File: config.mk
export PLATFORM = ihp-sg13g2
export DESIGN_NAME = dcache_line_responder
export DESIGN_NICKNAME = d
export VERILOG_FILES = /design/src/rtl/dcache_line_responder_pkg.sv /design/src/rtl/dcache_line_responder_datapath.sv /design/src/rtl/dcache_line_responder.sv
export SDC_FILE = /design/constraint.sdc
export NUM_CORES = 1
export LEC_CHECK = 0
export BUFFER_PORTS_ARGS = -buffer_cell sg13g2_buf_4
export CAP_MARGIN = 20
export CORE_UTILIZATION = 54
export DETAILED_ROUTE_END_ITERATION = 7
export PLACE_DENSITY_LB_ADDON = 0.2
export SYNTH_ARGS = -nofsm -noshare
export SYNTH_HDL_FRONTEND = slang
export SYNTH_SLANG_ARGS = --single-unit
File: constraint.sdc
create_clock -name clk -period 1.3 [get_ports clk]
set_input_delay 0.26 -clock clk [delete_from_list [all_inputs] [get_ports clk]]
set_output_delay 0.26 -clock clk [all_outputs]
set_load 0.01 [all_outputs]
File: src/rtl/dcache_line_responder_pkg.sv
// Shared types and constants for the single-line data cache responder.
//   state_e     : controller states (IDLE, HIT, WB, FILL, RESP)
//   LINE_W      : line width in bits (256)
//   BEAT_W      : memory beat width in bits (64)
//   TAG_W       : tag width in bits (27, address[31:5])
//   OFFSET_W    : byte offset width within a line (5)
//   merge_word  : byte-enable merge of a 32-bit store into an old word
package dcache_resp_types;

  localparam int LINE_W   = 256;
  localparam int BEAT_W   = 64;
  localparam int TAG_W    = 27;
  localparam int OFFSET_W = 5;
  localparam int WORD_W   = 32;

  typedef enum logic [2:0] {
    IDLE,
    HIT,
    WB,
    FILL,
    RESP
  } state_e;

  function automatic logic [WORD_W-1:0] merge_word(input logic [WORD_W-1:0] old_w,
                                                   input logic [WORD_W-1:0] new_w,
                                                   input logic [3:0]        mbe);
    logic [WORD_W-1:0] res;
    res = old_w;
    for (int i = 0; i < 4; i++) begin
      if (mbe[i]) res[8*i +: 8] = new_w[8*i +: 8];
    end
    return res;
  endfunction

endpackage

File: src/rtl/dcache_line_responder_datapath.sv
// Line storage for the responder: 256-bit line buffer, tag, valid and dirty
// bits, the 2-bit beat counter, the write-back beat mux, the fill beat demux
// and the store byte merge. All control comes from the FSM in the top.
//   clk, rst              : clock, asynchronous active-high reset
//   req_tag, word_sel     : address[31:5] and address[4:2] of the request
//   wdata, mbe            : store data and byte enables
//   pmem_rdata            : incoming fill beat
//   beat_adv              : advance the beat counter (one accepted beat)
//   fill_we               : write the current fill beat into the line
//   fill_done             : last fill beat; set valid, load tag, clear dirty
//   wb_done               : last write-back beat; clear dirty
//   store_we, set_dirty   : merge the store word, mark the line dirty
//   hit, dirty, last_beat : status back to the FSM
//   tag, rdata_word       : stored tag, selected load word
//   wb_beat               : line beat selected by the beat counter
module dcache_line_datapath
  import dcache_resp_types::*;
#(
  parameter int BURST_BEATS = 4
) (
  input  logic              clk,
  input  logic              rst,
  input  logic [TAG_W-1:0]  req_tag,
  input  logic [2:0]        word_sel,
  input  logic [WORD_W-1:0] wdata,
  input  logic [3:0]        mbe,
  input  logic [BEAT_W-1:0] pmem_rdata,
  input  logic              beat_adv,
  input  logic              fill_we,
  input  logic              fill_done,
  input  logic              wb_done,
  input  logic              store_we,
  input  logic              set_dirty,
  output logic              hit,
  output logic              dirty,
  output logic              last_beat,
  output logic [TAG_W-1:0]  tag,
  output logic [WORD_W-1:0] rdata_word,
  output logic [BEAT_W-1:0] wb_beat
);

  logic [LINE_W-1:0] line_q, line_d;
  logic [TAG_W-1:0]  tag_q, tag_d;
  logic              valid_q, valid_d;
  logic              dirty_q, dirty_d;
  logic [1:0]        beat_q, beat_d;

  // NOTE: every signal written here gets a default first, so no path through
  // the block leaves it unassigned and no latch is inferred.
  always_comb begin
    line_d  = line_q;
    tag_d   = tag_q;
    valid_d = valid_q;
    dirty_d = dirty_q;
    beat_d  = beat_q;

    if (fill_we)  line_d[{beat_q, 6'd0} +: BEAT_W] = pmem_rdata;
    if (store_we) line_d[{word_sel, 5'd0} +: WORD_W] =
                    merge_word(line_q[{word_sel, 5'd0} +: WORD_W], wdata, mbe);

    if (beat_adv) beat_d = beat_q + 2'd1;  // wraps to 0 after the last beat

    if (set_dirty) dirty_d = 1'b1;
    if (wb_done || fill_done) dirty_d = 1'b0;

    if (fill_done) begin
      valid_d = 1'b1;
      tag_d   = req_tag;
    end
  end

  // NOTE: sequential state uses non-blocking assignments so every flop
  // samples the pre-edge values regardless of statement order.
  always_ff @(posedge clk or posedge rst) begin
    if (rst) begin
      tag_q   <= '0;
      valid_q <= 1'b0;
      dirty_q <= 1'b0;
      beat_q  <= 2'd0;
    end else begin
      tag_q   <= tag_d;
      valid_q <= valid_d;
      dirty_q <= dirty_d;
      beat_q  <= beat_d;
    end
  end

  // NOTE: the line data itself has no reset; valid_q gates its use, and
  // leaving the wide array out of reset keeps it a plain register bank.
  always_ff @(posedge clk) begin
    line_q <= line_d;
  end

  assign hit        = valid_q && (tag_q == req_tag);
  assign dirty      = dirty_q;
  assign tag        = tag_q;
  assign last_beat  = (beat_q == 2'(BURST_BEATS - 1));
  assign rdata_word = line_q[{word_sel, 5'd0} +: WORD_W];
  assign wb_beat    = line_q[{beat_q, 6'd0} +: BEAT_W];

endmodule

File: src/rtl/dcache_line_responder.sv
// Single-line data cache responder: answers 32-bit CPU loads/stores from one
// 256-bit line and refills / writes back that line with 4-beat 64-bit bursts.
// Optional feature macro: DCACHE_LINE_WRITEBACK_EN
//   defined   : stores mark the line dirty; write-back only on eviction
//   undefined : write-through; every store writes the merged line back
//               before dcache_resp, dirty stays 0
// Ports:
//   clk, rst                        : clock, asynchronous active-high reset
//   dcache_read/write               : CPU request, held until dcache_resp
//   dcache_address/wdata/mbe        : byte address, store data, byte enables
//   dcache_resp, dcache_rdata       : completion pulse, load data
//   pmem_read/write, pmem_address   : burst request and line address
//   pmem_wdata, pmem_rdata          : write / read beat
//   pmem_resp                       : one pulse per beat
module dcache_line_responder
  import dcache_resp_types::*;
#(
  parameter int BURST_BEATS = 4  // only 4 is supported
) (
  input  logic        clk,
  input  logic        rst,
  input  logic        dcache_read,
  input  logic        dcache_write,
  input  logic [31:0] dcache_address,
  input  logic [31:0] dcache_wdata,
  input  logic [3:0]  dcache_mbe,
  output logic        dcache_resp,
  output logic [31:0] dcache_rdata,
  output logic        pmem_read,
  output logic        pmem_write,
  output logic [31:0] pmem_address,
  output logic [63:0] pmem_wdata,
  input  logic [63:0] pmem_rdata,
  input  logic        pmem_resp
);

  state_e state_q, state_d;
  logic   wr_q, wr_d;  // latched request type: 1 = store
  logic   wt_q, wt_d;  // write-through burst of the current store is done/underway

  logic              hit, dirty, last_beat;
  logic [TAG_W-1:0]  tag;
  logic [WORD_W-1:0] rdata_word;
  logic [BEAT_W-1:0] wb_beat;
  logic              beat_adv, fill_we, fill_done, wb_done, store_we, set_dirty;

  logic unused_addr_bits;
  assign unused_addr_bits = ^dcache_address[1:0];

  dcache_line_datapath #(
    .BURST_BEATS(BURST_BEATS)
  ) u_datapath (
    .clk        (clk),
    .rst        (rst),
    .req_tag    (dcache_address[31:OFFSET_W]),
    .word_sel   (dcache_address[4:2]),
    .wdata      (dcache_wdata),
    .mbe        (dcache_mbe),
    .pmem_rdata (pmem_rdata),
    .beat_adv   (beat_adv),
    .fill_we    (fill_we),
    .fill_done  (fill_done),
    .wb_done    (wb_done),
    .store_we   (store_we),
    .set_dirty  (set_dirty),
    .hit        (hit),
    .dirty      (dirty),
    .last_beat  (last_beat),
    .tag        (tag),
    .rdata_word (rdata_word),
    .wb_beat    (wb_beat)
  );

  always_ff @(posedge clk or posedge rst) begin
    if (rst) begin
      state_q <= IDLE;
      wr_q    <= 1'b0;
      wt_q    <= 1'b0;
    end else begin
      state_q <= state_d;
      wr_q    <= wr_d;
      wt_q    <= wt_d;
    end
  end

  always_comb begin
    state_d     = state_q;
    wr_d        = wr_q;
    wt_d        = wt_q;
    beat_adv    = 1'b0;
    fill_we     = 1'b0;
    fill_done   = 1'b0;
    wb_done     = 1'b0;
    store_we    = 1'b0;
    set_dirty   = 1'b0;
    dcache_resp = 1'b0;
    pmem_read   = 1'b0;
    pmem_write  = 1'b0;

    unique case (state_q)
      IDLE: begin
        wt_d = 1'b0;
        if (dcache_read || dcache_write) begin
          wr_d = dcache_write;  // read+write together is a store
          if (hit)        state_d = HIT;
          else if (dirty) state_d = WB;
          else            state_d = FILL;
        end
      end

      HIT, RESP: begin
`ifdef DCACHE_LINE_WRITEBACK_EN
        dcache_resp = 1'b1;
        store_we    = wr_q;
        set_dirty   = wr_q && (dcache_mbe != 4'd0);
        state_d     = IDLE;
`else
        // A store merges first, writes the line through, then returns here
        // with wt_q set to respond.
        if (wr_q && !wt_q) begin
          store_we = 1'b1;
          wt_d     = 1'b1;
          state_d  = WB;
        end else begin
          dcache_resp = 1'b1;
          state_d     = IDLE;
        end
`endif
      end

      WB: begin
        pmem_write = 1'b1;
        if (pmem_resp) begin
          beat_adv = 1'b1;
          if (last_beat) begin
            wb_done = 1'b1;
            state_d = wt_q ? RESP : FILL;
          end
        end
      end

      FILL: begin
        pmem_read = 1'b1;
        if (pmem_resp) begin
          beat_adv = 1'b1;
          fill_we  = 1'b1;
          if (last_beat) begin
            fill_done = 1'b1;
            state_d   = RESP;
          end
        end
      end

      default: state_d = IDLE;
    endcase
  end

  always_comb begin
    pmem_address = 32'd0;
    pmem_wdata   = 64'd0;
    dcache_rdata = 32'd0;
    if (state_q == WB) begin
      pmem_address = {tag, 5'd0};
      pmem_wdata   = wb_beat;
    end
    if (state_q == FILL) pmem_address = {dcache_address[31:OFFSET_W], 5'd0};
    if (state_q == HIT || state_q == RESP) dcache_rdata = rdata_word;
  end

endmodule
# ---- Word level (Yosys, flattened, before mapping)
# Index checks and enable logic that the tools add are counted.
dict set report word_totals {
  regBits 292
  inputBits 137
  elab_cells 84
}
dict set report op_classes {
  n_addsub 3
  eq_ne 12
  shift 6
  mux 42
  n_reduce_logical 13
}
# op count
set ops {}
lappend ops {{bitwise mux 256 bit} 2}
lappend ops {{2-to-1 mux 256 bit} 2}
lappend ops {{variable shift 32 x 10 -> 256 bit (first input constant)} 1}
lappend ops {{variable shift 64 x 10 -> 256 bit (first input constant)} 1}
lappend ops {{indexed part select 256 x 9 -> 32 bit} 1}
lappend ops {{indexed part select 256 x 9 -> 64 bit} 1}
lappend ops {{indexed part select 32 x 10 -> 256 bit} 1}
lappend ops {{indexed part select 64 x 10 -> 256 bit} 1}
lappend ops {{2-to-1 mux 32 bit} 3}
lappend ops {{2-to-1 mux 64 bit} 1}
lappend ops {{2-to-1 mux 8 bit} 8}
lappend ops {{equality test 27 bit} 1}
lappend ops {{negation 8 -> 10 bit} 2}
lappend ops {{2-to-1 mux 3 bit} 6}
lappend ops {{2-to-1 mux 1 bit} 16}
lappend ops {{!= test 2 bit (second input constant)} 6}
lappend ops {{case mux 3 bit (4 select lines)} 1}
lappend ops {{equality test 3 x 2 -> 1 bit (second input constant)} 2}
lappend ops {{AND reduction 5 bit} 1}
lappend ops {{2-to-1 mux 2 bit} 2}
lappend ops {{AND reduction 2 bit} 2}
lappend ops {{OR reduction 2 bit} 2}
lappend ops {{equality test 3 x 1 -> 1 bit (second input constant)} 1}
lappend ops {{equality test 3 bit (second input constant)} 1}
lappend ops {{other kinds (8)} 11}

# ---- Longest topological paths before layout
# Gate-level depths: netlist (run 1).
dict set report depth {
  ltp_word 8
  mapped_depth 10
  ltp_nobuf 5
}

# ---- Cells and area by module
# A second synthesis (run 1) with hierarchy kept.
dict set report unflattened {
  hier_cells 2060
  area_unflattened_um2 36823.9
}
# module n_inst cells_each area_per_inst_um2
set by_module_without_submodules {}
lappend by_module_without_submodules {dcache_line_datapath 1 1811 34300.2}
lappend by_module_without_submodules {dcache_line_responder 1 249 2523.8}

# ---- Least setup slack after synthesis (run 1)
# Ideal clock, no wire load.
dict set report synth_path {
  path_kind {input to register}
  start {in dcache_address[4]}
  end {reg u_datapath.line_q[19]}
  t_arrival_ns 1.190
  slack_ns -0.017
  path_stages 8
  cell_sequence {buf_8 -> inv_1 -> buf_8 -> buf_4 -> mux4_1 -> mux2_1 -> buf_2 -> o21ai_1}
}
dict set report synth_between {
  elab_chain_cells 6
  word_cells_on_any_way 14
  classes_between {add/sub (1); shift (3); mux (10)}
}
# item line
set synth_rtl {}
lappend synth_rtl {{start: declaration} dcache_line_responder.sv:24} ;# input logic [31:0] dcache_address,
lappend synth_rtl {{indexed part select 256 x 9 -> 32 bit} dcache_line_responder_datapath.sv:59} ;# merge_word(line_q[{word_sel, 5'd0} +: WORD_W], wdata, mbe);
lappend synth_rtl {{2-to-1 mux 8 bit} dcache_line_responder_pkg.sv:30} ;# if (mbe[i]) res[8*i +: 8] = new_w[8*i +: 8];
lappend synth_rtl {{2-to-1 mux 8 bit} dcache_line_responder_datapath.sv:58} ;# if (store_we) line_d[{word_sel, 5'd0} +: WORD_W] =
lappend synth_rtl {{indexed part select 32 x 10 -> 256 bit} dcache_line_responder_datapath.sv:58}
lappend synth_rtl {{bitwise mux 256 bit *} dcache_line_responder_datapath.sv:58}
lappend synth_rtl {{2-to-1 mux 256 bit *} dcache_line_responder_datapath.sv:58}
lappend synth_rtl {{end signal: assignment} dcache_line_responder_datapath.sv:91} ;# line_q <= line_d;
lappend synth_rtl {{end: declaration} dcache_line_responder_datapath.sv:42} ;# logic [LINE_W-1:0] line_q, line_d;
# Every way passes the cells marked *; elsewhere a longest branch is shown, timed or not. The select of a mux whose other input is x is not followed.
# A chain may end at the register's enable or synchronous reset.

# ---- Worst setup path after layout (run 1)
dict set report layout_path {
  start {reg state_q[2]}
  end {reg u_datapath.line_q[108]}
}
dict set report layout_between {
  elab_chain_cells 5
  word_cells_on_any_way 9
  classes_between {eq/ne (3); mux (5); reduce/logical (1)}
}
# item line
set layout_rtl {}
lappend layout_rtl {{start: declaration} dcache_line_responder.sv:37} ;# state_e state_q, state_d;
lappend layout_rtl {{start signal: assignment} dcache_line_responder.sv:80} ;# state_q <= state_d;
lappend layout_rtl {{equality test 3 x 2 -> 1 bit} dcache_line_responder.sv:100} ;# unique case (state_q)
lappend layout_rtl {{2-to-1 mux 1 bit} dcache_line_responder.sv:100}
lappend layout_rtl {{2-to-1 mux 256 bit} dcache_line_responder_datapath.sv:57} ;# if (fill_we) line_d[{beat_q, 6'd0} +: BEAT_W] = pmem_rdata;
lappend layout_rtl {{bitwise mux 256 bit} dcache_line_responder_datapath.sv:58}
lappend layout_rtl {{2-to-1 mux 256 bit *} dcache_line_responder_datapath.sv:58}
# Every way passes the cells marked *; elsewhere a longest branch is shown, timed or not.

==> results of run 1 <==
==> power by group <==
part           internal, mW  switching (mW)
Clock                  5.07            2.80
Sequential             18.0            2.28
Combinational          13.8            8.60
Total                  36.9            13.7
==> logic make-up after synthesis <==
kind of cell	Yosys count	synth area share, %
other	2	0.0406
multiplexers	427	26.8
buffers and inverters	245	8.59
AND/OR/NAND/NOR	588	13.4
AO/OA/AOI/OAI	407	10.3
XOR/XNOR	25	1.01
flip-flops	291	39.8
==> flip-flops by register name, indices dropped and copies added, names as in the netlist <==
name / cells
u_datapath.line_q: 256
u_datapath.tag: 27
state_q: 3
u_datapath.beat_q: 2
u_datapath.valid_q: 1
wr_q: 1
wt_q: 1
==> layer usage <==
| layer | vias up | share of wire (%) |
|---|---|---|
| Metal3 | 508 | 42 |
| Metal2 | 7971 | 54 |
| Metal4 | 2 | 3.6 |
| Metal1 | 8523 | - |
| Metal5 | - | 0.0080 |
==> worst max-delay path, stage by stage, from the launching register on <==
cell and delay (ps):
dfrbpq_2 180, buf_2 90, xnor2_1 120, buf_1 90, buf_2 100, nor4_2 270
nand3_1 150, buf_4 130, buf_16 90, buf_1 70, buf_1 70, nand2_1 40
o21ai_1 40
==> final timing paths <==
kind                                    startpoint                     end  slack [ps]  cells past startpoint
worst max-delay path                    state_q[2]  u_datapath.line_q[108]        -260                     12
worst min-delay path            dcache_address[26]      u_datapath.tag[21]         140                      3
worst max register to register          state_q[2]  u_datapath.line_q[108]        -260                     12
worst min register to register  u_datapath.valid_q      u_datapath.valid_q         310                      1
max in group asynchronous                      rst      u_datapath.tag[12]         690                      3
min in group asynchronous                      rst       u_datapath.tag[1]         310                      2
==> stage by stage <==
stage	utilization, %	power (mW)	cell area [µm²]
detailed placement	67.4	39.4	43800
CTS	72.7	49.1	47300
global route	76.0	52.7	49400
global placement	67.4	38.8	43800
finish	76.0	50.5	49400
floorplan	-	32.1	37700
==> cells in the mapped netlist, types with 2 or more instances <==
cell,number
buf_4,66
xor2_1,21
nor2b_1,14
xnor2_1,4
nor4_1,9
nor3_1,5
buf_16,2
nand3_1,7
nand2b_1,133
nand3b_1,2
inv_1,39
buf_2,61
dfrbpq_1,291
nor4_2,2
or2_1,2
a21oi_1,38
nand2_1,299
nor2_1,41
mux4_1,93
buf_8,43
a22oi_1,4
buf_1,34
o21ai_1,364
mux2_1,334
and2_1,71
==> what timing repair did <==
action | in CTS | in global routing
cloned | 0 | 0
pin swaps | 16 | 50
setup buffers | 22 | 48
hold buffers | 0 | 0
resized for setup | 141 | 212
setup endpoints to repair | 367 | 407
==> cell type report <==
type | count | area (µm²)
Clock buffer | 50 | 2070
Tie cell | 261 | 1890
Fill cell | 2581 | 15600
Timing Repair Buffer | 667 | 12200
Sequential cell | 291 | 14300
Multi-Input combinational cell | 1447 | 18800
Inverter | 39 | 212
==> out/results.tsv, run 1 <==
metric	value	unit
status	finished, violations left	
violations	setup timing	
layout_commonest_cell	o21ai_1	
cts_tree	built	
use_metal3	20.1	%
antenna_found_initial	0	
cts_buffer_depth	3	
preCtsSetupSlack	-569	ps
grt_pass1_wl	129000	µm
io_pins	268	
metal4_usage	0.155	%
clock_skew	10.3	ps
clock_tree.root_cell	buf_8	
layout.nets	2890	
grt_pass1_vias	17245	
hold_path_class	primary input to flop	
path_clk_slew	30	ps
antennaDiodeCount	0	
layout_min_cycle_time	1560	ps
dp_hpwl	66000	µm
dp.cells	2638	
ir_worst_vdd	0.0362	V
grt_overflow	0	
wl	87800	µm
finalNonFillerCells	2755	
clk_latency	310	ps
grtUsagemetal2	32.5	%
start_util	55.0	%
grt.busiest_layer	Metal2	
ys.flop_type	dfrbpq_1	
gp_congestion	0.524	
gr-usage-all-layers	12.9	%
cp_max_fo	8	
postLayoutSetupSlackWorst	-264	ps
total_leakage_power	1510	nW
vias	17004	
wl_metal3	36900	µm
cts_buffers	46	
avgRoutedWirePerCell	31.9	µm
fin_crit_sh	120	%
synth.largest_area_cell	dfrbpq_1	
hold_viol_final	0	
die_h	292	µm
syn_inst	1985	
syn_area_per_cell	18.0	µm²
firstDrtPassIters	5	
p_per_area	1020	nW/µm²
drv_cap	0	
relSlewSlack	86.1	%
synth_area_leaders	dfrbpq_1, mux2_1, mux4_1	
tightest_slew	349	ps
drc	0	
ys_types	31	
ys_warn_count	1	
cts-htree-levels	3	
yosysTopAreaCellShare	39.8	%
final_cell_mix	o21ai_1, mux2_1, nand2_1	
cts.sinks	291	
hold_ws	139	ps
viasPerCell	6.17	
metal4_length	3140	µm
cp-start-kind	flop	
slew_viol_final	0	
setup_tns	-71190	ps
port_buffers	260	
ys_seq_area_share	39.8	%
ant_nets	0	
grt_max_degree	9	
finalSetupViolCount	390	
drt_iter0_drc	1013	
synth-seq-cells	291	
crit_path_end_kind	flop	
drive_gt1_share	25.6	%
rows	67	
core-area	65000	µm²
die_area	85500	µm²
syn-cell-area	35800	µm²
drv_fanout	0	
die_x	292	µm
fmaxAchievable	640	MHz
worstPathArrival	1750	ps
critical_path_class	flop to flop	
grt_setup_unrepaired	true	
cp_data_required_time	1490	ps
taps	0	
area_delta_synth_final	38.1	%
drt-metal2-wl	47700	µm
Note: power is estimated with default switching activity, not from simulation.
==> run 2, diff against run 1 <==
--- a/config.mk
+++ b/config.mk
@@ -7,7 +7,7 @@
 export LEC_CHECK = 0
 export BUFFER_PORTS_ARGS = -buffer_cell sg13g2_buf_4
 export CAP_MARGIN = 20
-export CORE_UTILIZATION = 54
+export CORE_UTILIZATION = 44
 export DETAILED_ROUTE_END_ITERATION = 7
 export PLACE_DENSITY_LB_ADDON = 0.2
 export SYNTH_ARGS = -nofsm -noshare
==> run 2 against run 1 <==
The flow still finishes with violations (setup timing); wire length about the same; global-route usage down 1.9 points; via count down 2.4%; combinational power about the same; sequential cell count unchanged; final cell count up 0.87%; sequential power about the same; first-iteration DRC count down 17%; total power up 0.69%; critical endpoint is now pmem_wdata[27]; setup slack better by 79 ps; utilization down 14 points; count of clock-buffer cells in the layout unchanged.
==> out/results.tsv, run 2 (synthesized netlist as in run 1, its figures left out) <==
metric	value	unit	change
clock_skew	5.87	ps	was 10.3 ps
gp_congestion	0.515		was 0.524
drv_cap	0		unchanged
layout.nets	2914		was 2890
cp_max_fo	5		was 8
fin_util	62.2	%	was 76.0%
r2r_cells	10		was 12
io_pins	268		unchanged
min_to	u_datapath.tag[21]		unchanged
setup_tns	-50000	ps	was -71190 ps
metal4_length	1880	µm	was 3140 µm
final_cell_mix	o21ai_1, mux2_1, nand2_1		unchanged
path_cells	buf_2 -> nand2b_2 -> nor2_2 -> buf_8 -> buf_1 -> buf_8 -> and2_1 -> buf_4		was buf_2 -> xnor2_1 -> buf_1 -> buf_2 -> nor4_2 -> nand3_1 -> buf_4 -> buf_16 -> buf_1 -> buf_1 -> nand2_1 -> o21ai_1
die_x	320	µm	was 292 µm
min-delay-start	dcache_address[26]		unchanged
use_metal3	17.3	%	was 20.1%
grt.busiest_layer	Metal2		unchanged
regMostFlops	u_datapath.line_q		unchanged
status	finished, violations left		unchanged
crit_buf_inv	5		was 7
clock_tree.root_cell	buf_16		was buf_8
finalSetupViolCount	407		was 390
start_util	44.4	%	was 55.0%
metal4_usage	0.308	%	was 0.155%
crit_path_end_kind	output pin		was flop
violations	setup timing		unchanged
finalNonFillerCells	2779		was 2755
total_leakage_power	2420	nW	was 1510 nW
drv_fanout	0		unchanged
cp-start-kind	flop		unchanged
placed_cell_area	43900	µm²	was 43800 µm²
dp.cells	2646		was 2638
tightest_slew	308	ps	was 349 ps
grt_setup_unrepaired	true		unchanged
cts_buffers	46		unchanged
viasPerCell	5.97		was 6.17
drt_iter0_drc	839		was 1013
fillers	3963		was 2581
finalPower	50.9	mW	was 50.5 mW
slowest_stage	dfrbpq_2		was nor4_2
worstPathArrival	1220	ps	was 1750 ps
grt_max_degree	9		unchanged
path_clk_slew	20	ps	was 30 ps
core-area	80700	µm²	was 65000 µm²
critical_path_class	flop to output pin		was flop to flop
rows	75		was 67
port_buffers	260		unchanged
cp_data_required_time	1040	ps	was 1490 ps
firstDrtPassIters	5		unchanged
fin_crit_sh	114	%	was 120%
die_area	103000	µm²	was 85500 µm²
grt_overflow	0		unchanged
drive_gt1_share	26.1	%	was 25.6%
cpMostUsedCell	buf_8		was buf_1
area_delta_synth_final	40.2	%	was 38.1%
vias	16596		was 17004
critPathTopFamily	buffers and inverters		unchanged
critPathMaxStageDelay	180	ps	was 270 ps
cts-htree-levels	3		unchanged
grtUsagemetal2	27.2	%	was 32.5%
slew_viol_final	0		unchanged
p_per_area	1010	nW/µm²	was 1020 nW/µm²
hold_ws	168	ps	was 139 ps
avgRoutedWirePerCell	31.6	µm	was 31.9 µm
postLayoutSetupSlackWorst	-184	ps	was -264 ps
layout_commonest_cell	o21ai_1		unchanged
fmaxAchievable	674	MHz	was 640 MHz
cts.sinks	291		unchanged
wl_metal3	37600	µm	was 36900 µm
antennaDiodeCount	0		unchanged
hold_viol_final	0		unchanged
gr-usage-all-layers	11.0	%	was 12.9%
ir_worst_vdd	0.0410	V	was 0.0362 V
taps	0		unchanged
postLayoutCellArea	50200	µm²	was 49400 µm²
multi_input_area	18700	µm²	was 18800 µm²
cts_tree	built		unchanged
hold_path_depth	3		unchanged
layout_min_cycle_time	1480	ps	was 1560 ps
dp_hpwl	67200	µm	was 66000 µm
cts_buffer_depth	3		unchanged
drt-metal2-wl	48300	µm	was 47700 µm
r2r-end	u_datapath.line_q[244]		was u_datapath.line_q[108]
antenna_found_initial	0		unchanged
grt_pass1_wl	131000	µm	was 129000 µm
grt_pass1_vias	17154		was 17245
hold_path_class	primary input to flop		unchanged
ant_nets	0		unchanged
preCtsSetupSlack	-392	ps	was -569 ps
relSlewSlack	87.7	%	was 86.1%
wl	87800	µm	about the same
worstReg2RegStart	state_q[2]		unchanged
ff_latch_area	14300	µm²	about the same
clk_latency	270	ps	was 310 ps
largest_reg_flops	256		unchanged
drc	0		unchanged
regToRegSetupSlack	-180	ps	was -260 ps
die_h	320	µm	was 292 µm
path_depth	8		was 12
[run 2: cell count changes in the layout (fill, tap and decap cells not counted), sizes merged]
cell / delta
buf: +24
[run 2: layout make-up]
cell class | instances | share of cell area, %
multi-input combinational | 1447 | 37.3
sequential | 291 | 28.5
timing repair buffer | 691 | 25.5
clock buffer | 50 | 4.52
tie | 261 | 3.77
inverter | 39 | 0.423
[run 2: how the worst max path moves through the flow]
stage / startpoint / to
after global routing: state_q[2] / dcache_rdata[11]
final: state_q[2] / pmem_wdata[27]
after floorplan: dcache_address[4] / u_datapath.line_q[19]
after detailed placement: u_datapath.beat_q[1] / pmem_wdata[44]
after global placement: dcache_address[3] / dcache_rdata[27]
after CTS: state_q[1] / pmem_wdata[49]
[run 2: timing repair]
action | 4_1_cts | 5_1_grt
pin swaps | 48 | 15
setup buffers | 84 | 14
hold buffers | 0 | 0
resized for setup | 299 | 88
setup endpoints to repair | 359 | 411
[run 2: per-layer routing]
metal / part of all wire (%) / vias to the layer above
Metal1: - / 8563
Metal2: 55 / 7726
Metal3: 43 / 304
Metal4: 2.1 / 3
Metal5: 0.018 / -
[run 2: worst register-to-register path, stage by stage, from the launching register on]
cell and delay (ps):
dfrbpq_2 180, buf_1 80, xnor2_1 100, buf_1 80
buf_2 90, nor4_2 230, nand3_1 160, buf_2 150
buf_16 100, buf_16 80, o21ai_1 90
[run 2: report_power, final]
group / switching, mW / internal (mW)
combinational: 8.39 / 13.7
clock: 2.89 / 5.59
sequential: 2.28 / 18.0
total: 13.6 / 37.3
==> run 3, diff against run 2 <==
--- a/config.mk
+++ b/config.mk
@@ -7,9 +7,10 @@
 export LEC_CHECK = 0
 export BUFFER_PORTS_ARGS = -buffer_cell sg13g2_buf_4
 export CAP_MARGIN = 20
+export CORE_MARGIN = 18
 export CORE_UTILIZATION = 44
 export DETAILED_ROUTE_END_ITERATION = 7
-export PLACE_DENSITY_LB_ADDON = 0.2
+export PLACE_DENSITY = 0.66
 export SYNTH_ARGS = -nofsm -noshare
 export SYNTH_HDL_FRONTEND = slang
 export SYNTH_SLANG_ARGS = --single-unit
==> run 3 against run 2 <==
Maximum frequency is 0.30% lower; clock power hardly changed; utilization is 2.2 points higher; the run still ends with setup timing unresolved; final cell count hardly changed; critical path depth is 3 lower.
==> out/results.tsv, run 3 (synthesized netlist as in run 1, its figures left out) <==
metric	value	unit	change
layout_min_cycle_time	1490	ps	was 1480 ps
multi_input_area	19100	µm²	was 18700 µm²
cts_buffers	46		unchanged
area_delta_synth_final	45.1	%	was 40.2%
fmaxAchievable	672	MHz	was 674 MHz
metal4_length	2140	µm	was 1880 µm
relSlewSlack	90.7	%	was 87.7%
start_util	44.4	%	unchanged
avgRoutedWirePerCell	32.4	µm	was 31.6 µm
largest_reg_flops	256		unchanged
io_pins	268		unchanged
gr-usage-all-layers	11.0	%	about the same
core-area	80700	µm²	unchanged
final_cell_mix	o21ai_1, mux2_1, dfrbpq_1		was o21ai_1, mux2_1, nand2_1
crit_path_end_kind	output pin		unchanged
total_leakage_power	2370	nW	was 2420 nW
die_x	321	µm	was 320 µm
antennaDiodeCount	0		unchanged
grt_overflow	0		unchanged
grt_pass1_wl	132000	µm	was 131000 µm
ff_latch_area	14300	µm²	about the same
port_buffers	260		unchanged
ant_nets	0		unchanged
cts_hold_buf	0		unchanged
worstPathArrival	1230	ps	was 1220 ps
clock_tree.root_cell	buf_16		unchanged
drt-metal2-wl	49200	µm	was 48300 µm
placed_cell_area	44000	µm²	was 43900 µm²
wl_metal3	38600	µm	was 37600 µm
hold_viol_final	0		unchanged
clk_latency	270	ps	about the same
grt_max_degree	9		unchanged
slew_viol_final	0		unchanged
clock_skew	6.74	ps	was 5.87 ps
viasPerCell	6.13		was 5.97
drv_fanout	0		unchanged
die_area	103000	µm²	about the same
tightest_slew	234	ps	was 308 ps
grt_setup_unrepaired	true		unchanged
path_clk_slew	30	ps	was 20 ps
cts-htree-levels	3		unchanged
finalPower	52.0	mW	was 50.9 mW
layout.nets	2912		was 2914
firstDrtPassIters	5		unchanged
taps	0		unchanged
grt_pass1_vias	17308		was 17154
gp_congestion	0.512		was 0.515
vias	17022		was 16596
finalSetupViolCount	337		was 407
cp_max_fo	6		was 5
postLayoutCellArea	51900	µm²	was 50200 µm²
fin_crit_sh	115	%	was 114%
cp-start-kind	flop		unchanged
postLayoutSetupSlackWorst	-189	ps	was -184 ps
cts_buffer_depth	3		unchanged
die_h	321	µm	was 320 µm
p_per_area	1000	nW/µm²	was 1010 nW/µm²
regMostFlops	u_datapath.line_q		unchanged
drt_iter0_drc	858		was 839
status	finished, violations left		unchanged
critical_path_class	flop to output pin		unchanged
violations	setup timing		unchanged
hold_path_class	primary input to flop		unchanged
cts_tree	built		unchanged
cts.sinks	291		unchanged
antenna_found_initial	0		unchanged
drv_cap	0		unchanged
ir_worst_vdd	0.0285	V	was 0.0410 V
rows	75		unchanged
layout_commonest_cell	o21ai_1		unchanged
fillers	3722		was 3963
drc	0		unchanged
cp_data_required_time	1040	ps	about the same
drive_gt1_share	28.7	%	was 26.1%
dp_hpwl	67700	µm	was 67200 µm
wl	90000	µm	was 87800 µm
-- run 3: critical path, cell delays in order, from the launching register on --
cell,delay [ps]
dfrbpq_2,260
buf_8,130
buf_8,80
mux4_1,280
and2_1,110
buf_8,80
-- run 3: timing repair --
item	in CTS	in global routing
gates cloned	0	0
setup buffers	41	35
pin swaps	70	78
endpoints found under the setup margin	328	402
resized for setup	297	246
hold endpoints to repair	0	0
-- run 3: layer usage --
layer	share of wire, %	track usage [%]	vias up
Metal1	-	-	8584
Metal2	55	27.5	8049
Metal3	43	17.4	385
Metal4	2.4	0	4
Metal5	0.033	0	-
-- run 3: final timing paths --
path	start	to	slack [ps]	cells past startpoint
setup / recovery	u_datapath.beat_q[1]	pmem_wdata[11]	-190	5
hold / removal	dcache_address[26]	u_datapath.tag[21]	180	3
setup reg to reg	state_q[0]	u_datapath.line_q[29]	-120	10
hold reg to reg	u_datapath.valid_q	u_datapath.valid_q	310	1
max in group asynchronous	rst	state_q[2]	640	3
min in group asynchronous	rst	u_datapath.tag[23]	360	2
-- run 3: area by class of cell --
cell class,instances,area share (%)
Multi-Input combinational cell,1447,36.7
Sequential cell,291,27.5
Timing Repair Buffer,689,27.4
Clock buffer,50,4.37
Tie cell,261,3.65
Inverter,39,0.419
-- run 3: where the power goes --
| part | internal [mW] | switching, mW |
|---|---|---|
| clock network | 5.59 | 2.89 |
| logic | 14.4 | 8.89 |
| registers | 18.0 | 2.29 |
-- run 3: per-stage QoR --
step | util, % | hold slack, ps | setup slack (ps) | TNS, ps | std cells
finish | 64.4 | 175 | -189 | -24540 | 2777
floorplan | - | 287 | -16.6 | -2410 | 2244
global route | 64.4 | 129 | -302 | -62480 | 2777
detailed placement | 54.5 | 306 | -333 | -49290 | 2653
global placement | 54.5 | 304 | -280 | -41690 | 2652
CTS | 61.0 | 117 | -243 | -26010 | 2744
